This design was run with a modified .lib file in place of the original IHP SG13G2 PDK's. Gate delays, capacitances and power were changed (see the excerpt below), so these are not the results of the original IHP SG13G2. The PDK's .lef, .gds and wire RC files are unchanged.

<file path="config.mk">
export PLATFORM = ihp-sg13g2
export DESIGN_NAME = load_store_unit_flat
export DESIGN_NICKNAME = d
export VERILOG_FILES = /design/src/rtl/load_store_unit_if.sv /design/src/rtl/load_store_unit.sv /design/src/flat_wrapper.sv
export SDC_FILE = /design/constraint.sdc
export NUM_CORES = 1
export LEC_CHECK = 0
export BUFFER_PORTS_ARGS = -buffer_cell sg13g2_buf_2
export CORE_MARGIN = 20
export CORE_UTILIZATION = 47
export DETAILED_ROUTE_END_ITERATION = 10
export GPL_TIMING_DRIVEN = 0
export LIB_FILES = /design/modified/sg13g2_stdcell_typ_1p20V_25C.lib
export PLACE_DENSITY = 0.74
export SLEW_MARGIN = 15
export SYNTH_ARGS = -nofsm -noshare
export SYNTH_HDL_FRONTEND = slang
export SYNTH_SLANG_ARGS = --single-unit
</file>
<file path="constraint.sdc">
create_clock -name clk -period 1.5 [get_ports clk]
set_clock_uncertainty 0.1 [all_clocks]
set_input_delay 0.45 -clock clk [delete_from_list [all_inputs] [get_ports clk]]
set_output_delay 0.45 -clock clk [all_outputs]
set_load 0.01 [all_outputs]
</file>
<file path="src/rtl/load_store_unit_if.sv">
// Data-memory bus between the load/store unit (master) and memory (slave).
// One request is held until a single-cycle ack; rdata is valid with ack.
interface load_store_unit_if #(
   parameter int WIDTH = 32
);
   logic             req;
   logic             we;
   logic [WIDTH-1:0] addr;
   logic [3:0]       be;
   logic [WIDTH-1:0] wdata;
   logic [WIDTH-1:0] rdata;
   logic             ack;

   modport master (
      output req, we, addr, be, wdata,
      input  rdata, ack
   );

   modport slave (
      input  req, we, addr, be, wdata,
      output rdata, ack
   );
endinterface

</file>
<file path="src/rtl/load_store_unit.sv">
// Byte/half/word load-store stage on a req/ack bus with lane steering and load extension.
// Optional MISALIGN_TRAP_EN turns misaligned half/word accesses into an immediate error.
module load_store_unit #(
   parameter int WIDTH    = 32,
   parameter int MAX_WAIT = 255
) (
   input  logic              clk,
   input  logic              reset,
   input  logic              memRead,
   input  logic              memWrite,
   input  logic              isByte,
   input  logic              isHalf,
   input  logic              isWord,
   input  logic [2:0]        func3,
   input  logic [WIDTH-1:0]  addr,
   input  logic [WIDTH-1:0]  wdata,
   output logic [WIDTH-1:0]  rdata,
   output logic              ls_busy,
   output logic              ls_done,
   output logic              ls_err,
   load_store_unit_if.master bus
);

   typedef enum logic [1:0] {IDLE, REQ, DONE, ERR} stateT;
   typedef enum logic [1:0] {SIZE_BYTE, SIZE_HALF, SIZE_WORD} sizeT;

   stateT            state, nextState;
   sizeT             startSize, curSize;
   logic [1:0]       curOffset;
   logic             curUnsigned;
   logic [7:0]       waitCnt;
   logic             start, startErr, misaligned;
   logic [3:0]       startBe;
   logic [WIDTH-1:0] startWdata, loadData;
   logic [7:0]       laneByte;
   logic [15:0]      laneHalf;
   logic             unusedFunc3;

   // Only func3[2] (unsigned load) matters to this stage.
   assign unusedFunc3 = ^func3[1:0];
   assign start       = memRead | memWrite;

`ifdef MISALIGN_TRAP_EN
   assign misaligned = (isWord & (addr[1:0] != 2'b00)) | (~isWord & isHalf & addr[0]);
`else
   assign misaligned = 1'b0;
`endif

   assign startErr = (memRead & memWrite) | ~(isByte | isHalf | isWord) | misaligned;

   // Size decode with word > half > byte priority, plus lane steering of store data.
   always_comb begin
      startSize  = SIZE_BYTE;
      startBe    = 4'b0001 << addr[1:0];
      startWdata = {4{wdata[7:0]}};
      if (isWord) begin
         startSize  = SIZE_WORD;
         startBe    = 4'b1111;
         startWdata = wdata;
      end else if (isHalf) begin
         startSize  = SIZE_HALF;
         startBe    = 4'b0011 << {addr[1], 1'b0};
         startWdata = {2{wdata[15:0]}};
      end
   end

   // Pick the addressed lane out of the returned word and extend it.
   always_comb begin
      case (curOffset)
         2'd0:    laneByte = bus.rdata[7:0];
         2'd1:    laneByte = bus.rdata[15:8];
         2'd2:    laneByte = bus.rdata[23:16];
         default: laneByte = bus.rdata[31:24];
      endcase
      laneHalf = curOffset[1] ? bus.rdata[31:16] : bus.rdata[15:0];
      case (curSize)
         SIZE_BYTE: loadData = curUnsigned ? {{(WIDTH-8){1'b0}}, laneByte}
                                           : {{(WIDTH-8){laneByte[7]}}, laneByte};
         SIZE_HALF: loadData = curUnsigned ? {{(WIDTH-16){1'b0}}, laneHalf}
                                           : {{(WIDTH-16){laneHalf[15]}}, laneHalf};
         default:   loadData = bus.rdata;
      endcase
   end

   always_ff @(posedge clk) begin
      if (reset) state <= IDLE;
      else       state <= nextState;
   end

   // Ack takes priority over the timeout when both land in the same cycle.
   always_comb begin
      nextState = state;
      ls_busy   = 1'b1;
      ls_done   = 1'b0;
      ls_err    = 1'b0;
      bus.req   = 1'b0;
      case (state)
         IDLE: begin
            ls_busy = 1'b0;
            if (start) nextState = startErr ? ERR : REQ;
         end
         REQ: begin
            bus.req = 1'b1;
            if (bus.ack)                             nextState = DONE;
            else if (waitCnt == 8'(MAX_WAIT - 1)) nextState = ERR;
         end
         DONE: begin
            ls_done   = 1'b1;
            nextState = IDLE;
         end
         ERR: begin
            ls_done   = 1'b1;
            ls_err    = 1'b1;
            nextState = IDLE;
         end
         default: nextState = IDLE;
      endcase
   end

   // Request attributes are frozen at start so the bus stays stable while waiting.
   always_ff @(posedge clk) begin
      if (reset) begin
         rdata       <= '0;
         bus.we      <= 1'b0;
         bus.addr    <= '0;
         bus.be      <= 4'b0000;
         bus.wdata   <= '0;
         curSize     <= SIZE_BYTE;
         curOffset   <= 2'b00;
         curUnsigned <= 1'b0;
         waitCnt     <= 8'd0;
      end else begin
         if (state == IDLE && start) begin
            bus.we      <= memWrite;
            bus.addr    <= {addr[WIDTH-1:2], 2'b00};
            bus.be      <= startBe;
            bus.wdata   <= startWdata;
            curSize     <= startSize;
            curOffset   <= addr[1:0];
            curUnsigned <= func3[2];
         end
         if (state == REQ) begin
            if (bus.ack) begin
               waitCnt <= 8'd0;
               if (!bus.we) rdata <= loadData;
            end else begin
               waitCnt <= waitCnt + 8'd1;
            end
         end else begin
            waitCnt <= 8'd0;
         end
      end
   end

endmodule

</file>
<file path="src/flat_wrapper.sv">
// flat-port wrapper written by rule: the top's interface ports become plain ports
module load_store_unit_flat 
#(
   parameter int WIDTH    = 32,
   parameter int MAX_WAIT = 255
)
  (clk, reset, memRead, memWrite, isByte, isHalf, isWord, func3, addr, wdata, rdata, ls_busy, ls_done, ls_err, bus_req, bus_we, bus_addr, bus_be, bus_wdata, bus_rdata, bus_ack);
  load_store_unit_if #(.WIDTH(WIDTH)) bus_i ();
  input  logic clk;
  input  logic reset;
  input  logic memRead;
  input  logic memWrite;
  input  logic isByte;
  input  logic isHalf;
  input  logic isWord;
  input  logic [2:0] func3;
  input  logic [WIDTH-1:0] addr;
  input  logic [WIDTH-1:0] wdata;
  output logic [WIDTH-1:0] rdata;
  output logic ls_busy;
  output logic ls_done;
  output logic ls_err;
  output wire logic [$bits(bus_i.req)-1:0] bus_req;
  output wire logic [$bits(bus_i.we)-1:0] bus_we;
  output wire logic [$bits(bus_i.addr)-1:0] bus_addr;
  output wire logic [$bits(bus_i.be)-1:0] bus_be;
  output wire logic [$bits(bus_i.wdata)-1:0] bus_wdata;
  input wire logic [$bits(bus_i.rdata)-1:0] bus_rdata;
  input wire logic [$bits(bus_i.ack)-1:0] bus_ack;
  assign bus_req = bus_i.req;
  assign bus_we = bus_i.we;
  assign bus_addr = bus_i.addr;
  assign bus_be = bus_i.be;
  assign bus_wdata = bus_i.wdata;
  assign bus_i.rdata = bus_rdata;
  assign bus_i.ack = bus_ack;
  load_store_unit #(.WIDTH(WIDTH), .MAX_WAIT(MAX_WAIT)) u_core (.clk(clk), .reset(reset), .memRead(memRead), .memWrite(memWrite), .isByte(isByte), .isHalf(isHalf), .isWord(isWord), .func3(func3), .addr(addr), .wdata(wdata), .rdata(rdata), .ls_busy(ls_busy), .ls_done(ls_done), .ls_err(ls_err), .bus(bus_i));
endmodule
</file>
<file path="ihp-sg13g2_excerpts/config.mk">
# From ihp-sg13g2/config.mk (excerpt)
# The design's config.mk overrides what is set with ?=.
export DONT_USE_CELLS += \
sg13g2_lgcp_1 \
sg13g2_sighold \
sg13g2_slgcp_1 \
sg13g2_dfrbp_2
export CORE_MARGIN ?= 17.5
export PLACE_DENSITY ?= 0.65
export MIN_ROUTING_LAYER    ?= Metal2
export MAX_ROUTING_LAYER    ?= Metal5
</file>
<file path="ihp-sg13g2_excerpts/tech.lef">
# From ihp-sg13g2/lef/sg13g2_tech.lef (excerpt)
LAYER Metal1
  TYPE ROUTING ;
  DIRECTION HORIZONTAL ;
  PITCH 0.42 ;
  WIDTH 0.16 ;
END Metal1
LAYER Metal2
  TYPE ROUTING ;
  DIRECTION VERTICAL ;
  PITCH 0.48 ;
  WIDTH 0.20 ;
END Metal2
LAYER Metal3
  TYPE ROUTING ;
  DIRECTION HORIZONTAL ;
  PITCH 0.42 ;
  WIDTH 0.20 ;
END Metal3
LAYER Metal4
  TYPE ROUTING ;
  DIRECTION VERTICAL ;
  PITCH 0.48 ;
  WIDTH 0.20 ;
END Metal4
LAYER Metal5
  TYPE ROUTING ;
  DIRECTION HORIZONTAL ;
  PITCH 0.42 ;
  WIDTH 0.20 ;
END Metal5
# From ihp-sg13g2/lef/sg13g2_stdcell.lef (excerpt)
SITE CoreSite
  CLASS CORE ;
  SIZE 0.48 BY 3.78 ;
END CoreSite
</file>
<file path="ihp-sg13g2_excerpts/setRC.tcl">
# From ihp-sg13g2/setRC.tcl (excerpt)
# Resistance in kohm and capacitance in pF, per um of wire. Final timing uses extracted values instead.
set_layer_rc -layer Metal2 -resistance 2.53519E-03 -capacitance 1.69121E-04
set_layer_rc -layer Metal3 -resistance 1.54329E-03 -capacitance 1.82832E-04
set_layer_rc -layer Metal4 -resistance 6.31424E-04 -capacitance 1.66454E-04
set_layer_rc -layer Metal5 -resistance 6.84051E-04 -capacitance 8.57431E-05
set_wire_rc -signal -resistance 2.07259E-03 -capacitance 1.73072E-04
set_wire_rc -clock -resistance 2.48603E-03 -capacitance 1.44812E-04
</file>
<file path="ihp-sg13g2_excerpts/modified/cells.lib">
/* Modified .lib (not the original IHP SG13G2 values) */
/* Excerpt of the modified library that the flow read. Cells: for some kinds of gate, the type with
   the most total area after synthesis. It also covers part of the worst setup path after synthesis.
   Delay tables are given for some arcs of that path, cut to the rows and columns near its slews and
   loads. Of an arc's conditions, only those that set its delay on the path are kept. The other
   tables are samples, cut to their first index points. Other cells, attributes and tables are
   omitted. */
/* /design/modified/sg13g2_stdcell_typ_1p20V_25C.lib (modified) */
library (sg13g2_stdcell_typ_1p20V_25C) {
  delay_model : table_lookup;
  capacitive_load_unit (1,pf);
  leakage_power_unit : "1pW";
  time_unit : "1ns";
  voltage_unit : "1V";
  nom_voltage : 1.2;
  power_lut_template (POWER_7x7ds1) {
    variable_1 : input_transition_time;
    variable_2 : total_output_net_capacitance;
  }
  lu_table_template (TIMING_DELAY_7x7ds1) {
    variable_1 : input_net_transition;
    variable_2 : total_output_net_capacitance;
  }
  power_lut_template (passive_POWER_7x1ds1) {
    variable_1 : input_transition_time;
  }
  cell (sg13g2_a21oi_1) {
    area : 9.072;
    cell_leakage_power : 214.072;
    pin (Y) {
      direction : "output";
      function : "!((A1*A2)+B1)";
      max_capacitance : 0.3;
    }
    pin (A1) {
      direction : "input";
      capacitance : 0.00427977;
      rise_capacitance : 0.00424001;
      fall_capacitance : 0.00431953;
    }
    pin (A2) {
      direction : "input";
      capacitance : 0.00433028;
      rise_capacitance : 0.00439606;
      fall_capacitance : 0.00426449;
    }
    pin (B1) {
      direction : "input";
      capacitance : 0.00408717;
      rise_capacitance : 0.0041873;
      fall_capacitance : 0.00398706;
    }
  }
  cell (sg13g2_a221oi_1) {
    area : 14.5152;
    pin (Y) {
      direction : "output";
      function : "!((A1*A2)+(B1*B2)+C1)";
      max_capacitance : 0.3;
      timing () {
        related_pin : "A2";
        timing_sense : negative_unate;
        timing_type : combinational;
        when : "(A1 * B1 * !B2 * !C1)";
        cell_rise (TIMING_DELAY_7x7ds1) {
          index_1 ("0.0186, 0.0966, 0.174");
          index_2 ("0.001, 0.0234");
          values ( \
            "0.135228, 0.362838", \
            "0.169732, 0.398775", \
            "0.193173, 0.425473" \
          );
        }
      }
    }
    pin (A1) {
      direction : "input";
      capacitance : 0.0042125;
      rise_capacitance : 0.00417657;
      fall_capacitance : 0.00424843;
    }
    pin (A2) {
      direction : "input";
      capacitance : 0.00426351;
      rise_capacitance : 0.00433208;
      fall_capacitance : 0.00419495;
    }
    pin (B1) {
      direction : "input";
      capacitance : 0.00415283;
      rise_capacitance : 0.00414102;
      fall_capacitance : 0.00416465;
    }
    pin (B2) {
      direction : "input";
      capacitance : 0.00428924;
      rise_capacitance : 0.00438106;
      fall_capacitance : 0.00419743;
    }
    pin (C1) {
      direction : "input";
      capacitance : 0.00405538;
      rise_capacitance : 0.00416539;
      fall_capacitance : 0.00394537;
    }
  }
  cell (sg13g2_and2_1) {
    area : 9.072;
    cell_leakage_power : 211.919;
    pin (X) {
      direction : "output";
      function : "(A*B)";
      max_capacitance : 0.3;
    }
    pin (A) {
      direction : "input";
      capacitance : 0.00320363;
      rise_capacitance : 0.00320591;
      fall_capacitance : 0.00320133;
    }
    pin (B) {
      direction : "input";
      capacitance : 0.00319551;
      rise_capacitance : 0.00326277;
      fall_capacitance : 0.00312825;
    }
  }
  cell (sg13g2_and3_1) {
    area : 12.7008;
    pin (X) {
      direction : "output";
      function : "(A*B*C)";
      max_capacitance : 0.3;
      timing () {
        related_pin : "C";
        timing_sense : positive_unate;
        timing_type : combinational;
        cell_rise (TIMING_DELAY_7x7ds1) {
          index_1 ("0.0186, 0.0966, 0.174");
          index_2 ("0.001, 0.0234");
          values ( \
            "0.126648, 0.219339", \
            "0.16236, 0.255854", \
            "0.187918, 0.283205" \
          );
        }
      }
    }
    pin (A) {
      direction : "input";
      capacitance : 0.00319501;
      rise_capacitance : 0.00318604;
      fall_capacitance : 0.00320397;
    }
    pin (B) {
      direction : "input";
      capacitance : 0.00316816;
      rise_capacitance : 0.00322123;
      fall_capacitance : 0.00311509;
    }
    pin (C) {
      direction : "input";
      capacitance : 0.00317832;
      rise_capacitance : 0.00324653;
      fall_capacitance : 0.00311012;
    }
  }
  cell (sg13g2_buf_16) {
    area : 45.36;
    cell_leakage_power : 1801.01;
    pin (X) {
      direction : "output";
      function : "A";
      max_capacitance : 4.8;
    }
    pin (A) {
      direction : "input";
      capacitance : 0.0185844;
      rise_capacitance : 0.018896;
      fall_capacitance : 0.0182728;
    }
  }
  cell (sg13g2_buf_8) {
    area : 23.5872;
    pin (X) {
      direction : "output";
      function : "A";
      max_capacitance : 2.4;
      timing () {
        related_pin : "A";
        timing_sense : positive_unate;
        timing_type : combinational;
        cell_rise (TIMING_DELAY_7x7ds1) {
          index_1 ("0.0186, 0.0966");
          index_2 ("0.001, 0.1872");
          values ( \
            "0.0748663, 0.172473", \
            "0.125529, 0.224711" \
          );
        }
      }
    }
    pin (A) {
      direction : "input";
      capacitance : 0.0093367;
      rise_capacitance : 0.00949265;
      fall_capacitance : 0.00918076;
    }
  }
  cell (sg13g2_dfrbpq_1) {
    area : 48.9888;
    cell_leakage_power : 1066.98;
    pin (Q) {
      direction : "output";
      function : "IQ";
      max_capacitance : 0.3;
      timing () {
        related_pin : "CLK";
        timing_sense : non_unate;
        timing_type : rising_edge;
        cell_rise (TIMING_DELAY_7x7ds1) {
          index_1 ("0.0186, 0.0966");
          index_2 ("0.001, 0.0234");
          values ( \
            "0.128176, 0.181676", \
            "0.158984, 0.212956" \
          );
        }
      }
    }
    pin (CLK) {
      direction : "input";
      capacitance : 0.00396064;
      rise_capacitance : 0.00424617;
      fall_capacitance : 0.00362752;
      internal_power () {
        rise_power (passive_POWER_7x1ds1) {
          index_1 ("0.0186, 0.0966");
          values ( \
            "0.0117096, 0.0113001" \
          );
        }
      }
    }
    pin (D) {
      direction : "input";
      capacitance : 0.00203006;
      rise_capacitance : 0.00201563;
      fall_capacitance : 0.0020445;
    }
    pin (RESET_B) {
      direction : "input";
      capacitance : 0.00727392;
      rise_capacitance : 0.00728812;
      fall_capacitance : 0.00726208;
    }
    ff (IQ,IQN) {
      clear : "RESET_B'";
      clocked_on : "CLK";
      next_state : "D";
    }
  }
  cell (sg13g2_inv_1) {
    area : 5.4432;
    cell_leakage_power : 106.475;
    pin (Y) {
      direction : "output";
      function : "!(A)";
      max_capacitance : 0.3;
      timing () {
        related_pin : "A";
        timing_sense : negative_unate;
        timing_type : combinational;
        cell_rise (TIMING_DELAY_7x7ds1) {
          index_1 ("0.0186, 0.0966, 0.174");
          index_2 ("0.001, 0.0234, 0.039");
          values ( \
            "0.0191252, 0.0789541, 0.119167", \
            "0.0370451, 0.118462, 0.160278", \
            "0.0459971, 0.149758, 0.19645" \
          );
        }
      }
    }
    pin (A) {
      direction : "input";
      capacitance : 0.00318287;
      rise_capacitance : 0.00324031;
      fall_capacitance : 0.00312544;
    }
  }
  cell (sg13g2_mux2_1) {
    area : 18.144;
    cell_leakage_power : 389.216;
    pin (X) {
      direction : "output";
      function : "(!S*A0)+(S*A1)";
      max_capacitance : 0.3;
      timing () {
        related_pin : "A0";
        timing_sense : positive_unate;
        timing_type : combinational;
        cell_rise (TIMING_DELAY_7x7ds1) {
          index_1 ("0.0186, 0.0966");
          index_2 ("0.001, 0.0234");
          values ( \
            "0.0902045, 0.170837", \
            "0.130753, 0.211765" \
          );
        }
      }
      internal_power () {
        related_pin : "S";
        rise_power (POWER_7x7ds1) {
          index_1 ("0.0186, 0.0966, 0.174");
          index_2 ("0.001, 0.0234, 0.039");
          values ( \
            "0.0149767, 0.0156047, 0.01565", \
            "0.014826, 0.0154221, 0.0155185", \
            "0.0147745, 0.0152538, 0.0153554" \
          );
        }
      }
    }
    pin (A0) {
      direction : "input";
      capacitance : 0.00297519;
      rise_capacitance : 0.00302062;
      fall_capacitance : 0.00292975;
    }
    pin (A1) {
      direction : "input";
      capacitance : 0.00308653;
      rise_capacitance : 0.00313178;
      fall_capacitance : 0.00304128;
    }
    pin (S) {
      direction : "input";
      capacitance : 0.00540383;
      rise_capacitance : 0.00545335;
      fall_capacitance : 0.00535431;
    }
  }
  cell (sg13g2_nand2_1) {
    area : 7.2576;
    cell_leakage_power : 95.0574;
    pin (Y) {
      direction : "output";
      function : "!(A*B)";
      max_capacitance : 0.3;
      timing () {
        related_pin : "A";
        timing_sense : negative_unate;
        timing_type : combinational;
        cell_rise (TIMING_DELAY_7x7ds1) {
          index_1 ("0.0186, 0.0966, 0.174");
          index_2 ("0.001, 0.0234");
          values ( \
            "0.0204462, 0.0781743", \
            "0.039335, 0.116562", \
            "0.0487614, 0.146977" \
          );
        }
      }
      internal_power () {
        related_pin : "B";
        rise_power (POWER_7x7ds1) {
          index_1 ("0.0186, 0.0966");
          index_2 ("0.001, 0.0234, 0.039");
          values ( \
            "0.00178388, 0.0019188, 0.00189623", \
            "0.00164437, 0.00179431, 0.00179907" \
          );
        }
      }
    }
    pin (A) {
      direction : "input";
      capacitance : 0.00314566;
      rise_capacitance : 0.00319113;
      fall_capacitance : 0.0031002;
    }
    pin (B) {
      direction : "input";
      capacitance : 0.00324615;
      rise_capacitance : 0.00337467;
      fall_capacitance : 0.00311762;
    }
  }
  cell (sg13g2_nor2_1) {
    area : 7.2576;
    cell_leakage_power : 148.433;
    pin (Y) {
      direction : "output";
      function : "!(A+B)";
      max_capacitance : 0.3;
    }
    pin (A) {
      direction : "input";
      capacitance : 0.00325353;
      rise_capacitance : 0.00322303;
      fall_capacitance : 0.00328402;
    }
    pin (B) {
      direction : "input";
      capacitance : 0.00312339;
      rise_capacitance : 0.00320226;
      fall_capacitance : 0.00304451;
    }
  }
  cell (sg13g2_nor3_1) {
    area : 9.072;
    pin (Y) {
      direction : "output";
      function : "!(A+B+C)";
      max_capacitance : 0.3;
      timing () {
        related_pin : "B";
        timing_sense : negative_unate;
        timing_type : combinational;
        cell_fall (TIMING_DELAY_7x7ds1) {
          index_1 ("0.0186, 0.0966, 0.174");
          index_2 ("0.001, 0.0234");
          values ( \
            "0.0259922, 0.0729702", \
            "0.0527538, 0.117244", \
            "0.0678167, 0.15077" \
          );
        }
      }
    }
    pin (A) {
      direction : "input";
      capacitance : 0.00322175;
      rise_capacitance : 0.00317804;
      fall_capacitance : 0.00326545;
    }
    pin (B) {
      direction : "input";
      capacitance : 0.00323382;
      rise_capacitance : 0.00322354;
      fall_capacitance : 0.00324411;
    }
    pin (C) {
      direction : "input";
      capacitance : 0.00310167;
      rise_capacitance : 0.00318451;
      fall_capacitance : 0.00301883;
    }
  }
  cell (sg13g2_o21ai_1) {
    area : 9.072;
    cell_leakage_power : 150.702;
    pin (Y) {
      direction : "output";
      function : "!((A1+A2)*B1)";
      max_capacitance : 0.3;
      timing () {
        related_pin : "A1";
        timing_sense : negative_unate;
        timing_type : combinational;
        cell_rise (TIMING_DELAY_7x7ds1) {
          index_1 ("0.0186, 0.0966, 0.174");
          index_2 ("0.001, 0.0234, 0.039");
          values ( \
            "0.0695152, 0.232572, 0.344223", \
            "0.0991622, 0.266273, 0.378219", \
            "0.118439, 0.295116, 0.407471" \
          );
        }
      }
    }
    pin (A1) {
      direction : "input";
      capacitance : 0.00333783;
      rise_capacitance : 0.00342954;
      fall_capacitance : 0.00324613;
    }
    pin (A2) {
      direction : "input";
      capacitance : 0.00330719;
      rise_capacitance : 0.00349226;
      fall_capacitance : 0.00312212;
    }
    pin (B1) {
      direction : "input";
      capacitance : 0.00317753;
      rise_capacitance : 0.00326662;
      fall_capacitance : 0.00308844;
    }
  }
  cell (sg13g2_or2_1) {
    area : 9.072;
    cell_leakage_power : 188.428;
    pin (X) {
      direction : "output";
      function : "(A+B)";
      max_capacitance : 0.3;
      timing () {
        related_pin : "A";
        timing_sense : positive_unate;
        timing_type : combinational;
        cell_rise (TIMING_DELAY_7x7ds1) {
          index_1 ("0.0186, 0.0966, 0.174");
          index_2 ("0.001, 0.0234, 0.039");
          values ( \
            "0.0783497, 0.170054, 0.230426", \
            "0.130007, 0.222439, 0.282884", \
            "0.163321, 0.256961, 0.31735" \
          );
        }
      }
    }
    pin (A) {
      direction : "input";
      capacitance : 0.00254281;
      rise_capacitance : 0.00253308;
      fall_capacitance : 0.00255254;
    }
    pin (B) {
      direction : "input";
      capacitance : 0.00236603;
      rise_capacitance : 0.00241943;
      fall_capacitance : 0.00231263;
    }
  }
  cell (sg13g2_tiehi) {
    area : 7.2576;
    cell_leakage_power : 123.681;
    pin (L_HI) {
      direction : "output";
      function : "1";
    }
  }
  cell (sg13g2_xor2_1) {
    area : 14.5152;
    cell_leakage_power : 382.571;
    pin (X) {
      direction : "output";
      function : "(A^B)";
      max_capacitance : 0.3;
      timing () {
        related_pin : "A";
        timing_sense : non_unate;
        timing_type : combinational;
        cell_rise (TIMING_DELAY_7x7ds1) {
          index_1 ("0.0186, 0.0966, 0.174");
          index_2 ("0.001, 0.0234");
          values ( \
            "0.0657733, 0.213547", \
            "0.0978204, 0.250619", \
            "0.117432, 0.281826" \
          );
        }
      }
    }
    pin (A) {
      direction : "input";
      capacitance : 0.00695178;
      rise_capacitance : 0.00703452;
      fall_capacitance : 0.00686902;
    }
    pin (B) {
      direction : "input";
      capacitance : 0.00621409;
      rise_capacitance : 0.00631229;
      fall_capacitance : 0.00611588;
    }
  }
}
</file>
The following results are with the modified .lib, not the original.
* Word-level counts from Yosys, hierarchy flattened
Index checks and enable logic that the tools add are counted.
Storage, ports and cells: word-level logic and storage cells 58, input bits 107, register bits after elaboration 114, output and inout port bits 105
Operators by class: mux-type cells 20, eq/ne operators 9, bitwise gates (word level) 8, add/subtract/negate cells 1, reduce and logical (&&, ||, !) cells 8, shifts and indexed selects 2
Operators with widths (number):
- two-way mux 32 bit | 4
- case mux 32 bit (2 select lines) | 1
- case mux 8 bit (3 select lines) | 1
- two-way mux 16 bit | 1
- two-way mux 2 bit | 5
- adder 8 x 1 -> 8 bit (second input constant) | 1
- == test 8 bit (second input constant) | 1
- two-way mux 4 bit | 2
- == test 2 x 1 -> 1 bit (second input constant) | 3
- == test 2 bit (second input constant) | 3
- zero test 2 bit | 3
- case mux 2 bit (3 select lines) | 1
- two-way mux 1 bit | 5
- bitwise OR 1 bit | 4
- left shift 1 x 2 -> 4 bit (first input constant) | 1
- left shift 2 x 2 -> 4 bit (first input constant) | 1
- != test 3 x 2 -> 1 bit (second input constant) | 1
- NOT 1 bit | 3
- AND reduction 3 bit | 1
- OR reduction 3 bit | 1
- != test 2 x 1 -> 1 bit (second input constant) | 1
- AND reduction 2 bit | 1
- OR reduction 2 bit | 1
- bitwise AND 1 bit | 1
- logical AND 1 bit | 1

* Logic depth before layout (Yosys ltp)
depth after elaboration 7, mapped depth 8, mapped depth without buffers 4

* Worst setup path after synthesis
OpenSTA, ideal clock, no wires.
path type input-to-reg, start point input bus_rdata[15], end point register u_core.rdata[28], required time 1281 ps, path slack 100 ps, stages 6, buffers on the path 2, arrival 1181 ps, library setup time 119 ps, path through mux2_1 -> and3_1 -> buf_8 -> buf_4 -> nor3_1 -> a221oi_1
On the way: longest elaborated chain between the ends 3, elaborated cells between the ends (all ways) 5, those cells by class mux (5)
RTL lines:
- start, declared | RTL line flat_wrapper.sv:28 | input wire logic [$bits(bus_i.rdata)-1:0] bus_rdata;
- case mux 8 bit (3 select lines) or two-way mux 16 bit (tied branches) | RTL line load_store_unit.sv:69, load_store_unit.sv:75
- two-way mux 32 bit (on tied branches) | RTL line load_store_unit.sv:77, load_store_unit.sv:79
- case mux 32 bit (2 select lines) (*) | RTL line load_store_unit.sv:76 | case (curSize)
- end signal, assigned | RTL line load_store_unit.sv:145 | if (!bus.we) rdata <= loadData;
- end, declared | RTL line load_store_unit.sv:17 | output logic [WIDTH-1:0] rdata,
Mark *: on every way between the ends. The rest lies on a longest branch, timed or not. A chain may end at the register's enable or synchronous reset.

* Worst setup path after layout
start point register u_core.state[0], end point output bus_req
On the way: longest elaborated chain between the ends 2
RTL lines:
- start, declared | RTL line load_store_unit.sv:27 | stateT state, nextState;
- start signal, assigned | RTL line load_store_unit.sv:87 | else state <= nextState;
- == test 2 x 1 -> 1 bit | RTL line load_store_unit.sv:97 | case (state)
- two-way mux 1 bit | RTL line load_store_unit.sv:97
- end, declared | RTL line flat_wrapper.sv:23 | output wire logic [$bits(bus_i.req)-1:0] bus_req;
No other way between the ends.

* Cells and area after synthesis, for the excerpt's cell types
Instances and area:
- dfrbpq_1 | number 114, total area 5584.7 µm²
- mux2_1 | number 42, total area 762.0 µm²
- nand2_1 | number 104, total area 754.8 µm²
- a21oi_1 | number 78, total area 707.6 µm²
- nor2_1 | number 61, total area 442.7 µm²
- buf_16 | number 8, total area 362.9 µm²
- o21ai_1 | number 40, total area 362.9 µm²
- a221oi_1 | number 24, total area 348.4 µm²
- nor3_1 | number 32, total area 290.3 µm²
- buf_8 | number 9, total area 212.3 µm²
- and2_1 | number 21, total area 190.5 µm²
- xor2_1 | number 5, total area 72.6 µm²
- inv_1 | number 5, total area 27.2 µm²
- and3_1 | number 1, total area 12.7 µm²
- or2_1 | number 1, total area 9.1 µm²
- tiehi | number 1, total area 7.3 µm²
- types not in the excerpt (20) | number 115, total area 1235.0 µm²
- all cells | number 661, total area 11382.9 µm²

* Cell delays on the worst setup path before layout
OpenSTA, ideal clock, no wires.
Launch: path type input-to-reg, arrival at the input port 0.4500 ns
Arcs:
- mux2_1 | arc A0->X, edges rise->rise, input transition 0.0000 ns, fanout 1, load 0.0032 pF, arc delay 0.0886 ns, arrival at the output 0.5386 ns
- and3_1 | arc C->X, edges rise->rise, input transition 0.0371 ns, fanout 1, load 0.0095 pF, arc delay 0.1703 ns, arrival at the output 0.7090 ns
- buf_8 | arc A->X, edges rise->rise, input transition 0.0704 ns, fanout 8, load 0.0268 pF, arc delay 0.1222 ns, arrival at the output 0.8311 ns
- buf_4 | arc A->X, edges rise->rise, input transition 0.0390 ns, fanout 10, load 0.0332 pF, arc delay 0.1449 ns, arrival at the output 0.9760 ns
- nor3_1 | arc B->Y, edges rise->fall, input transition 0.0674 ns, fanout 1, load 0.0042 pF, arc delay 0.0510 ns, arrival at the output 1.0270 ns
- a221oi_1 | arc A2->Y, edges fall->rise, input transition 0.0374 ns, fanout 1, load 0.0020 pF, arc delay 0.1539 ns, arrival at the output 1.1809 ns
At the end point: arrival 1.1809 ns, required time 1.2812 ns, path slack 0.1002 ns

The following results are with the modified .lib, not the original.
==> metrics.txt <==
run status complete, but fails checks; failing checks fanout limit, setup timing; Inserted Clock Buffers 49; Clk Latency, worst-skew pair between 0.5 and 0.6 ns; first-pass GRT wire length between 40000 and 50000 um; crit end category output port; wire length on Metal4 ~840 um; worst endpoint required time approximately 0.95 ns; Residual DRC 0; tapcell count 0; critical path launch point type flip-flop; Max H-tree Level 5; routed length on Metal3 roughly 14000 um; Tmin final approximately 1.6 ns; RSZ-0062 raised after global routing true; clock sink total about 110; critical path class reg2out; HP Start addr[8]; clock root cell buf_8; total negative slack -0.0655 ns; # setup viols final 2; initial core utilization around half; worst slew pin tran about 0.36 ns; worst r2r dst u_core.rdata[27]; Routed Antenna Nets 0; DR pass1 iterations 4; largest net degree at the start of global routing 17; clk buf depth 3; initial antenna violation count 0; Iteration-0 DRC Markers approximately 360; Reg clk slew, reported paths around 0.040 ns; final hold violation count 0; flops & latches, synth between 100 and 150; post-synth cell types 36; Pleak ~1100 nW; worst hold path type in2reg; share of cells above drive strength 1 between 30% and 40%; Syn Area/Cell roughly 17 um2; num ports 212; Synth Flop Type dfrbpq_1; warnings from Yosys 1; worst r2r path cells 7; Die Wd just under 200 um; Core Rows 40; die area between 30000 and 40000 um2; Max Slew Vio Count 0; core area around 23000 um2; Pwr Density roughly 850 nW/um2; Worst Hold Depth 3; HPWL after DPL roughly 24000 um; reg2reg start u_core.curOffset[1]; r2r setup slk around 0.040 ns; share of the synthesized area in the top cell type between 40% and 50%; Post-Route Utilization between 70% and 80%; final wirelength about 31000 um; Via Count between 6000 and 7000; Metal2 Wirelength between 15000 and 20000 um; fin crit share 104%; Final #Nets 1218; CTS tree built; top area cells in the synthesized netlist dfrbpq_1 49%, mux2_1 6.7%, nand2_1 6.6%, a21oi_1 6.2%, nor2_1 3.9%; # diodes 0; global route overflow 0; routed vias/inst approximately 5.5; Seq/Total Area, Yosys 49.1%; most numerous cell in the Yosys netlist dfrbpq_1; Final Cell Area 16800 um2; dpl cell area between 10000 and 15000 um2; cell accounting for the most synthesized area dfrbpq_1; relative slew slack approximately 86%; total power ~14 mW; Buffers on Ports 205; data arrival time of the critical path 1.00 ns; synthesized area between 10000 and 15000 um2; GRT Total Usage a little over a tenth; number of max-cap violations 0; RD Place Congestion 0.624; worst-path maximum fanout 4; Cells after Synth 661; drt wl/cell about 28 um; area delta synth->final 47.7%; Final Worst Setup Slack -0.0537 ns; max-fanout violation count 1; VDD IR-drop max between 10 and 15 mV; die height 196 um; via count of the first global-routing pass ~6300; commonest cells in the netlist 114 x dfrbpq_1, 104 x nand2_1, 78 x a21oi_1; worst hold endpoint u_core.bus.addr[8]; fmax 644 MHz
-- through the flow --
step | setup slack, ns | cells | hold WS (ns)
after global placement | -0.162 | 980 | 0.162
after CTS | -0.0983 | 1117 | 0.00161
final | -0.0537 | 1123 | 0.0200
after detailed placement | -0.990 | 1027 | 0.165
after floorplan | 0.100 | 775 | 0.164
after global routing | -0.128 | 1123 | 0.00331
-- how the worst max path moves through the flow --
| stage | from | to | slack [ns] | cells after the start |
|---|---|---|---|---|
| 2_1_floorplan | bus_rdata[15] | u_core.rdata[28] | 0.10 | 6 |
| 4_1_cts | u_core.state[0] | bus_req | -0.1 | 2 |
| 3_5_place_dp | memRead | u_core.bus.wdata[0] | -0.99 | 10 |
| 3_3_place_gp | isWord | u_core.state[1] | -0.16 | 5 |
| 6_report | u_core.state[0] | bus_req | -0.05 | 2 |
| 5_1_grt | u_core.state[0] | bus_req | -0.13 | 2 |
-- registers in the layout (all words and copies together) (netlist names) --
name,count
u_core.state,2
u_core.bus.addr,30
u_core.bus.wdata,32
u_core.bus.be,4
u_core.curUnsigned,1
u_core.curSize,2
u_core.rdata,32
u_core.waitCnt,8
u_core.curOffset,2
u_core.bus.we,1
-- kinds of logic after synthesis --
logic type	Yosys count	synth area share (%)
DFF	114	49.1
and+or+nand+nor	261	18.8
buffers and inverters	69	9.58
xor gates and xnor gates	7	0.893
muxes	42	6.69
other	2	0.128
AOI/OAI and AO/OA	166	14.9
-- area by class of cell --
class                           count  area [um2]
Fill cell                        1041        6630
Sequential cell                   114        5590
Multi-Input combinational cell    476        4700
Timing Repair Buffer              287        2890
Clock buffer                       63        1710
Buffer                             61        1050
Tie cell                          116         842
Inverter                            6        34.5
-- repair_timing --
action	4_1_cts	5_1_grt
endpoints found under the hold margin	24	3
setup buffers	4	4
endpoints found under the setup margin	77	71
gates resized for setup	36	17
pin swaps	5	4
hold buffers	24	3
-- per-layer routing --
layer   GRT usage, %  share of wire, %  up-vias
Metal5             0             0.039        -
Metal4             0               2.7        2
Metal3          17.2                45      130
Metal2          27.2                52     2832
Metal1             -                 -     3188
-- layout by cell type, fill, tap and decap left out, types with 3 or more instances in the layout --
cell and count:
buf_2 232, tiehi 114, dfrbpq_1 111, nand2_1 104, a21oi_1 78, nor2_1 61
buf_8 46, mux2_1 42, buf_1 41, buf_4 40, o21ai_1 40, nor3_1 32
dlygate4sd3_1 27, buf_16 25, a221oi_1 24, and2_1 20, a22oi_1 16, nor2b_1 11
nand2b_1 10, a21o_1 8, inv_1 5, xor2_1 5, nor3_2 4, nor2b_2 3
nand3_1 3, dfrbpq_2 3
-- critical path: stages (launching register included) --
cell and delay, ns:
dfrbpq_2 0.17, nor2b_2 0.14, buf_2 0.15
-- where the power goes --
group	internal [mW]	switching (mW)
Sequential	4.71	0.0972
Combinational	1.19	0.824
Clock	5.94	1.46
Total	11.8	2.38
Power figures use the tool's default switching activity.
